$ cat config.mk
export PLATFORM = asap7
export DESIGN_NAME = seq_step_ctrl
export DESIGN_NICKNAME = d
export VERILOG_FILES = /design/src/rtl/seq_step_ctrl.sv
export SDC_FILE = /design/constraint.sdc
export NUM_CORES = 1
export LEC_CHECK = 0
export BUFFER_PORTS_ARGS = -buffer_cell BUFx2_ASAP7_75t_R
export CAP_MARGIN = 10
export CORE_UTILIZATION = 40
export CORNER = WC
export DETAILED_ROUTE_END_ITERATION = 16
export PLACE_DENSITY = 0.68
export SYNTH_ARGS = -nofsm -noshare
export SYNTH_HDL_FRONTEND = slang
export SYNTH_SLANG_ARGS = --single-unit
$ cat constraint.sdc
# times in ps, capacitances in fF
create_clock -name clk -period 790 [get_ports clk]
set_clock_uncertainty 10 [all_clocks]
set_input_delay 79 -clock clk [delete_from_list [all_inputs] [get_ports clk]]
set_output_delay 79 -clock clk [all_outputs]
set_load 0.5 [all_outputs]
$ cat src/rtl/seq_step_ctrl.sv
// Command sequencer for the scrambled 16-state up/down counter: runs LOAD, STEP
// and SEEK commands, paces CE pulses by a programmable divider and reports status.
module seq_step_ctrl #(
    parameter int CNT_W    = 5,
    parameter int DIV_W    = 8,
    parameter int MAX_SEEK = 16
) (
    input  logic             clk,
    input  logic             rst_n,
    input  logic             cmd_valid,
    output logic             cmd_ready,
    input  logic [1:0]       cmd_op,
    input  logic             cmd_dir,
    input  logic [CNT_W-1:0] cmd_arg,
    input  logic [DIV_W-1:0] div,
    input  logic             abort,
    input  logic [3:0]       fsm_data,
    output logic             fsm_ce,
    output logic             fsm_up,
    output logic             fsm_load,
    output logic [3:0]       fsm_dat,
    output logic             busy,
    output logic             done,
    output logic             timeout,
    output logic [CNT_W-1:0] steps_done
);

    typedef enum logic [2:0] {
        S_IDLE,
        S_LDO,
        S_WAIT,
        S_PULSE,
        S_CHECK,
        S_FIN
    } state_t;

    localparam logic [1:0]       OP_NOP  = 2'b00;
    localparam logic [1:0]       OP_LOAD = 2'b01;
    localparam logic [1:0]       OP_STEP = 2'b10;
    localparam logic [1:0]       OP_SEEK = 2'b11;
    localparam logic [CNT_W-1:0] MAX_CNT = CNT_W'(MAX_SEEK);

    state_t           state;
    state_t           state_nxt;
    logic [1:0]       op_q;
    logic [CNT_W-1:0] arg_q;
    logic [DIV_W-1:0] div_q;
    logic [DIV_W-1:0] wait_cnt;
    logic             accept;
    logic             seek_expire;
    state_t           pace_state;

    assign accept = cmd_valid && (state == S_IDLE);

    // A zero divider skips WAIT entirely so the step period stays DIV+2.
    assign pace_state = (div_q == '0) ? S_PULSE : S_WAIT;

    assign seek_expire = (state == S_CHECK) && !abort && (op_q == OP_SEEK) &&
                         (fsm_data != arg_q[3:0]) && (steps_done == MAX_CNT);

    always_ff @(posedge clk or negedge rst_n) begin
        if (!rst_n) begin
            state <= S_IDLE;
        end else begin
            state <= state_nxt;
        end
    end

    always_comb begin
        state_nxt = state;
        case (state)
            S_IDLE: begin
                if (accept) begin
                    case (cmd_op)
                        OP_NOP:  state_nxt = S_FIN;
                        OP_LOAD: state_nxt = S_LDO;
                        OP_STEP: begin
                            if (cmd_arg == '0)
                                state_nxt = S_FIN;
                            else if (div == '0)
                                state_nxt = S_PULSE;
                            else
                                state_nxt = S_WAIT;
                        end
                        default: state_nxt = S_CHECK;
                    endcase
                end
            end
            S_LDO: state_nxt = S_FIN;
            S_WAIT: begin
                if (abort)
                    state_nxt = S_FIN;
                else if (wait_cnt == div_q - DIV_W'(1))
                    state_nxt = S_PULSE;
            end
            S_PULSE: state_nxt = abort ? S_FIN : S_CHECK;
            S_CHECK: begin
                if (abort) begin
                    state_nxt = S_FIN;
                end else if (op_q == OP_STEP) begin
                    state_nxt = (steps_done == arg_q) ? S_FIN : pace_state;
                end else if (fsm_data == arg_q[3:0]) begin
                    state_nxt = S_FIN;
                end else if (steps_done == MAX_CNT) begin
                    state_nxt = S_FIN;
                end else begin
                    state_nxt = pace_state;
                end
            end
            S_FIN:   state_nxt = S_IDLE;
            default: state_nxt = S_IDLE;
        endcase
    end

    // Command fields, direction and status live from one accept to the next.
    always_ff @(posedge clk or negedge rst_n) begin
        if (!rst_n) begin
            op_q       <= OP_NOP;
            arg_q      <= '0;
            div_q      <= '0;
            fsm_up     <= 1'b0;
            steps_done <= '0;
            timeout    <= 1'b0;
        end else if (accept) begin
            op_q       <= cmd_op;
            arg_q      <= cmd_arg;
            div_q      <= div;
            fsm_up     <= cmd_dir;
            steps_done <= '0;
            timeout    <= 1'b0;
        end else begin
            if (state == S_PULSE)
                steps_done <= steps_done + CNT_W'(1);
            if (seek_expire)
                timeout <= 1'b1;
        end
    end

    always_ff @(posedge clk or negedge rst_n) begin
        if (!rst_n) begin
            wait_cnt <= '0;
        end else if (state == S_WAIT) begin
            wait_cnt <= wait_cnt + DIV_W'(1);
        end else begin
            wait_cnt <= '0;
        end
    end

    assign cmd_ready = (state == S_IDLE);
    assign busy      = (state != S_IDLE);
    assign done      = (state == S_FIN);
    assign fsm_ce    = (state == S_PULSE);
    assign fsm_load  = (state == S_LDO);
    assign fsm_dat   = (state == S_LDO) ? arg_q[3:0] : 4'h0;

endmodule

==> qor.yml, run 1 <==
outcome: "finished, final reports clean"
synth-seq-cells: 33
period_needed_ps: 464
critPathMaxStageDelay_ps: 137
insertion_delay_ps: 75
cts_tree: "done"
cts-buffers-inserted: 5
path_buf_inv: 3
required_ps: 701
wl_per_cell_um: 1.60
synthCells: 213
die_y_um: 10.7
holdBufCountCts: 0
gp_congestion: 0.550
synth_area_um2: 30.2
ant_nets: 0
vias: 2144
dp_cells: 339
crit_slowest_cell: "DFFASRHQNx1"
die-area_um2: 114
ir_drop_mv: 1.23
drc: 0
num_rows: 31
ys_seq_area_share_pct: 41.4
async_flop_share_pct: 100
vias_per_cell: 6.20
clock_path_buffers: 2
top_level_ports: 40
tightestPinTransition_ps: 217
wl_um: 554
cellPowerDensity_mw_per_mm2: 4930
first_pass_iters: 3
critical_path_arrival_ps: 375
grtUsageTotal_pct: 6.34
fin_setup_tns_ps: 0
r2r_cells: 6
fillCellCount: 399
power.leakage_uw: 0.348
hpwl_um: 435
rr_startpoint: "wait_cnt[0]"
grt_pass1_vias: 2038
slew_viol_final: 0
syn_avg_cell_area_um2: 0.142
port_buffers: 39
drive_gt1_share_pct: 34.2
clk_pin_slew_worst_paths_ps: 45
cp_top_family: "flip-flops"
core_um2: 72.3
synth-main-ff-cell: "DFFASRHQNx1"
cts_root_buf: "BUFx2"
worstReg2RegEnd: "wait_cnt[7]"
hold_viol: 0
start_kind: "flip-flop"
hold_class: "in2reg"
path_depth: 4
period_share_pct: 58.8
ff2ff_setup_slack_ps: 328
dieWidth_um: 10.7
setup.worst_path.end: "cmd_ready"
fmaxAchievable_mhz: 2150
grt_max_degree: 34
grt_pass1_wl_um: 919
cts_setup_buffers: 0
critPathLaunch: "state[1]"
ys_types: 36
worstPathMaxFanout: 7
cp_cell_sequence: "INVx3 > OR3x1 > INVx5 > BUFx2"
fin_cells: 346
nNetsFinal: 308
initial_core_util_pct: 41.8
max-cap-violations: 0
cts_resized: 0
ys.warnings.count: 1
grt.overflow.total: 0
syn2layout_area_growth_pct: 18.8
final_cell_mix: "BUFx2, DFFASRHQNx1, TIEHIx1"
endpoint_kind: "primary output"
h-tree-depth: 2
relSlewSlack_pct: 32.2
final_common_cell: "BUFx2"
diodes: 0
rsz0062_at_grt: "no"
drt_iter0_markers: 40
finalSetupViolations: 0
numClockSinks: 33
critPathKind: "reg2out"
-- worst reg2reg max path, delay by kind of cell (launching register included) --
| kind | cells | stage delay (ps) |
|---|---|---|
| and+or+nand+nor | 5 | 243 |
| DFF | 1 | 131 |
| xor gates and xnor gates | 1 | 51 |
-- Yosys cell counts (3+ instances only) --
cell type	n	area share [%]
OR3x1	10	2.9
NOR2x1	17	4.9
AND4x1	7	2.4
AND2x2	8	2.3
OAI21x1	3	1.2
XNOR2x2	7	3.7
AOI21x1	7	2.7
DFFASRHQNx1	33	41
OR4x1	4	1.4
AO21x1	17	4.9
OA21x2	10	3.4
AND3x1	16	4.6
NAND2x1	12	3.5
INVx1	20	2.9
BUFx6f	3	1.4
XOR2x2	10	5.3
OR2x2	6	1.7
-- metrics by stage --
stage | power, µW | worst slack [ps] | area (µm²) | utilization [%] | hold slack [ps]
floorplan | 146 | 348 | 31.6 | - | 40.8
global placement | 156 | 341 | 35.3 | 48.8 | 75.5
detailed placement | 157 | 337 | 35.3 | 48.8 | 77.1
CTS | 178 | 325 | 35.9 | 49.7 | 17.5
global route | 184 | 312 | 35.9 | 49.7 | 14.3
finish | 177 | 326 | 35.9 | 49.7 | 18.7
-- kinds of logic after synthesis --
group / after synthesis / share of synthesized area (%)
other: 1 / 0.145
buffers and inverters: 31 / 7.09
XOR/XNOR: 18 / 9.60
AND/OR/NAND/NOR: 86 / 26.1
AO/OA/AOI/OAI: 44 / 15.6
flip-flops: 33 / 41.4
-- worst min-delay path by stage --
stage | from | to | slack, ps | depth (start not counted)
2_1_floorplan | rst_n | arg_q[0] | 41 | 0
3_3_place_gp | timeout | timeout | 76 | 1
3_5_place_dp | timeout | timeout | 77 | 1
4_1_cts | div[4] | div_q[4] | 17 | 2
5_1_grt | div[4] | div_q[4] | 14 | 2
6_report | cmd_arg[0] | arg_q[0] | 19 | 2
-- state kept, by name, indices dropped and copies added, names as in the netlist --
name,cells
fsm_up,1
op_q,2
steps_done,5
div_q,8
wait_cnt,8
state,3
timeout,1
arg_q,5
-- layer usage --
| metal | track usage (%) | share of wire (%) | up-vias | wire (µm) |
|---|---|---|---|---|
| M6 | 0 | 0 | 0 | 0 |
| M1 | - | - | 826 | - |
| M5 | 3.19 | 5.2 | 0 | 29 |
| M3 | 11.9 | 46 | 96 | 254 |
| M7 | 0 | 0 | - | 0 |
| M2 | 14.6 | 42 | 1193 | 231 |
| M4 | 1.59 | 6.9 | 29 | 38 |
-- where the power goes --
| group | switching, µW | total, µW | internal (µW) |
|---|---|---|---|
| registers | 16.5 | 65.4 | 48.8 |
| clock network | 12.0 | 21.3 | 9.33 |
| logic | 39.4 | 90.2 | 50.5 |
| total | 67.9 | 177 | 109 |
-- area by class of cell --
| cell class | count | area, µm² | share of cell area [%] |
|---|---|---|---|
| inverter | 24 | 1.17 | 3.25 |
| clock buffer | 7 | 0.612 | 1.71 |
| timing repair buffer | 39 | 2.84 | 7.92 |
| tap | 62 | 1.81 | 5.03 |
| sequential | 33 | 12.5 | 34.8 |
| multi-input combinational | 148 | 15.5 | 43.2 |
| tie | 33 | 1.44 | 4.02 |
Power figures use the tool's default switching activity.
==> inputs of run 2 (changes only) <==
clock period = 460 ps   (was 790 ps; I/O delays follow)
==> run 2 against run 1 <==
Global-route usage is 0.33 points higher. Critical path depth is 2 higher. Utilization grew 2.3 points. Power rose by 77%. Critical endpoint is now op_q[1]. Die area is the same. Sequential cell count did not move. Combinational power rose by 93%.
==> qor.yml, run 2 (synthesis results as in run 1) <==
outcome: "finished, final reports clean"
setup_slack_ps: 26.8
cts_root_buf: "BUFx2"
core_um2: 72.3
drive_gt1_share_pct: 39.1
num_rows: 31
largest_registers: "div_q (8), wait_cnt (8)"
fin_area_um2: 37.6
endpoint_kind: "flip-flop"
hold_class: "in2reg"
cts_setup_buffers: 0
drt_iter0_markers: 27
worstPathMaxFanout: 11
tightestPinTransition_ps: 224
vias_per_cell: 6.14
critPathKind: "reg2reg"
grt_pass1_vias: 2129
cp_cell_sequence: "INVx2 > OR3x1 > INVx5 > NAND2x1 > OR2x2 > OA21x2"
grt_pass1_wl_um: 964
clock_path_buffers: 2
fmaxAchievable_mhz: 2310
cts_resized: 0
dieWidth_um: 10.7
fin_setup_tns_ps: 0
hold_viol: 0
period_needed_ps: 433
r2r_cells: 6
final_core_util_pct: 52.0
hold_depth: 3
drc: 0
syn2layout_area_growth_pct: 24.4
die_y_um: 10.7
final-seq-area_um2: 12.5
critPathMaxStageDelay_ps: 120
slew_viol_final: 0
die-area_um2: 114
diodes: 0
wl_um: 597
rsz0062_at_grt: "no"
final_cell_mix: "BUFx2, DFFASRHQNx1, TIEHIx1"
grtUsageTotal_pct: 6.67
gp_congestion: 0.524
numClockSinks: 33
insertion_delay_ps: 74
clk_pin_slew_worst_paths_ps: 45
cts-buffers-inserted: 5
start_kind: "flip-flop"
grt.overflow.total: 0
relSlewSlack_pct: 30.0
wl_per_cell_um: 1.62
port_buffers: 39
top_level_ports: 40
hpwl_um: 467
critical_path_arrival_ps: 471
fillCellCount: 393
vias: 2265
max-cap-violations: 0
crit_slowest_cell: "DFFASRHQNx1"
finalSetupViolations: 0
postPlaceCellArea_um2: 36.0
initial_core_util_pct: 41.8
cellPowerDensity_mw_per_mm2: 8340
h-tree-depth: 2
period_share_pct: 94.2
first_pass_iters: 3
ant_nets: 0
nNetsFinal: 331
multi_input_area_um2: 15.5
final_common_cell: "BUFx2"
ir_drop_mv: 1.93
holdBufCountCts: 13
required_ps: 498
grt_max_degree: 34
power.leakage_uw: 0.372
post-place-ws_ps: 33.0
whs_ps: 5.44
cts_tree: "done"
-- run 2: cell types whose count changed in the layout (fill, tap and decap cells not counted) --
cell   change
BUFx2     +23
-- run 2: layout make-up --
class,count,area share (%)
sequential,33,33.3
tie,33,3.84
tap,62,4.81
inverter,24,3.10
clock buffer,7,1.63
timing repair buffer,62,12.0
multi-input combinational,148,41.3
-- run 2: power by group --
| group | switching (µW) | internal [µW] | total (µW) |
|---|---|---|---|
| Sequential | 19.2 | 83.9 | 103 |
| Clock | 20.7 | 16.0 | 36.7 |
| Combinational | 80.0 | 93.4 | 174 |
-- run 2: final timing paths --
path / start / end / slack (ps)
min in group asynchronous: rst_n / arg_q[3] / 17
min reg2reg: timeout / timeout / 74
max reg2reg: state[2] / op_q[1] / 27
max in group asynchronous: rst_n / wait_cnt[3] / 366
min: cmd_dir / fsm_up / 5
max: state[2] / op_q[1] / 27
-- run 2: stage by stage --
stage,total power (µW),instances
global route,326,369
detailed placement,277,349
global placement,276,349
finish,313,369
floorplan,251,245
CTS,315,369
-- run 2: worst max-delay path: cells and delay by family (launching register included) --
kind	cells	cell delay [ps]
AOI/OAI and AO/OA	1	31
DFF	1	120
and+or+nand+nor	3	180
buffers and inverters	2	61
-- run 2: routing by layer --
layer	track usage [%]	wire, µm	vias up
M7	0	0	-
M6	0	0	0
M5	2.63	25	0
M4	1.73	44	29
M3	12.9	286	115
M2	15.4	241	1249
M1	-	-	872
==> inputs of run 3 (changes only) <==
CORE_UTILIZATION = 57   (was 40)
PLACE_DENSITY = 0.88   (was 0.68)
==> run 3 against run 2 <==
Wire length fell by 4.9%. First-iteration DRC count is 30% higher. Combinational power is essentially flat. Register-to-register slack better by 8 ps. Sequential share of layout area grew 0.13 points. Via count increased by 2.3%. Utilization is 22 points higher. Worst hold slack better by 4.2 ps. Final cell count down 2.2%. Global-route usage increased by 1.8 points.
==> qor.yml, run 3 (synthesis results as in run 1) <==
initial_core_util_pct: 59.5
fin_setup_tns_ps: 0
num_rows: 26
tightestPinTransition_ps: 217
fillCellCount: 248
power.leakage_uw: 0.374
hold_end: "arg_q[3]"
finalSetupViolations: 0
hp-start: "cmd_arg[3]"
nNetsFinal: 333
multi_input_area_um2: 15.5
final_common_cell: "BUFx2"
clk_pin_slew_worst_paths_ps: 48
clock_path_buffers: 2
rr_startpoint: "wait_cnt[1]"
relSlewSlack_pct: 32.1
die-area_um2: 86.1
fmaxAchievable_mhz: 2330
grt_max_degree: 34
diodes: 0
dieWidth_um: 9.28
cts_resized: 0
grt.overflow.total: 0
crit_slowest_cell: "DFFASRHQNx1"
ir_drop_mv: 2.02
dp_cells: 339
final-seq-area_um2: 12.5
vias_per_cell: 6.42
largest_registers: "div_q (8), wait_cnt (8)"
wl_per_cell_um: 1.57
drive_gt1_share_pct: 39.5
worstPathMaxFanout: 5
ff2ff_setup_slack_ps: 35
fin_area_um2: 37.4
insertion_delay_ps: 77
worstReg2RegEnd: "wait_cnt[7]"
top_level_ports: 40
outcome: "finished, final reports clean"
rsz0062_at_grt: "no"
first_pass_iters: 4
grt_pass1_wl_um: 934
cts_root_buf: "BUFx2"
max-cap-violations: 0
critPathMaxStageDelay_ps: 118
fin_cells: 361
core_um2: 50.8
slew_viol_final: 0
wl_um: 568
cp_cell_sequence: "INVx2 > BUFx2 > OR3x1 > NOR2x1 > BUFx2"
hold_class: "in2reg"
port_buffers: 39
h-tree-depth: 2
cts-buffers-inserted: 5
syn2layout_area_growth_pct: 23.9
ant_nets: 0
die_y_um: 9.28
numClockSinks: 33
final_cell_mix: "BUFx2, DFFASRHQNx1, TIEHIx1"
path_buf_inv: 3
drt_iter0_markers: 35
cts_tree: "done"
gp_congestion: 0.523
grtUsageTotal_pct: 8.49
critPathKind: "reg2out"
period_needed_ps: 429
cellPowerDensity_mw_per_mm2: 8380
cp_top_family: "flip-flops"
grt_pass1_vias: 2163
endpoint_kind: "primary output"
period_share_pct: 93.3
hpwl_um: 443
critical_path_arrival_ps: 373
hold_depth: 3
vias: 2317
r2r_cells: 6
drc: 0
required_ps: 404
start_kind: "flip-flop"
hold_viol: 0
cpMostUsedCell: "BUFx2"
postPlaceCellArea_um2: 35.7
[run 3: cell count changes in the layout (fill, tap and decap cells not counted), sizes merged]
cell / before / now
BUF: 69 / 71
[run 3: timing repair]
item | CTS | global route
setup buffers | 0 | 0
hold endpoints to repair | 46 | 1
hold buffers | 14 | 1
[run 3: stage by stage]
step	total power (µW)	hold WS [ps]	setup WS [ps]	utilization (%)
floorplan	251	7.75	18.3	-
global placement	273	73.9	48.9	70.4
detailed placement	276	74.3	43.1	70.4
CTS	313	3.64	28.1	73.6
global route	326	4.05	11.8	73.7
finish	314	9.61	30.7	73.7
[run 3: worst max-delay path by stage]
stage,endpoint,depth (start not counted),startpoint,slack [ps]
2_1_floorplan,wait_cnt[7],6,wait_cnt[0],18
3_3_place_gp,wait_cnt[7],6,wait_cnt[0],49
3_5_place_dp,wait_cnt[7],6,wait_cnt[1],43
4_1_cts,fsm_dat[3],5,state[2],28
5_1_grt,fsm_dat[3],5,state[2],12
6_report,fsm_dat[3],5,state[2],31
[run 3: power breakdown]
group,leakage [µW],switching [µW],internal (µW)
logic,0.295,79.3,93.6
clock network,0.00896,21.0,16.0
registers,0.0703,19.8,83.8
[run 3: cell type report]
type,count,area share [%]
well taps,52,4.05
clock buffers,7,1.64
inverters,24,3.12
multi-input cells,148,41.5
tie cells,33,3.86
flip-flops and latches,33,33.4
repair buffers,64,12.5
[run 3: worst register-to-register path: cells and delay by family, from the launching register on]
kind	cells	stage delay [ps]
XOR/XNOR	1	51
AND/OR/NAND/NOR	5	239
flip-flops	1	100
[run 3: per-layer routing]
layer | wire length (µm) | track usage [%] | part of all wire (%) | vias to the layer above
M7 | 0 | 0 | 0 | -
M6 | 0 | 0 | 0 | 0
M5 | 26 | 3.80 | 4.6 | 0
M4 | 60 | 2.79 | 11 | 33
M3 | 281 | 16.5 | 49 | 150
M2 | 199 | 18.6 | 35 | 1258
M1 | - | - | - | 876
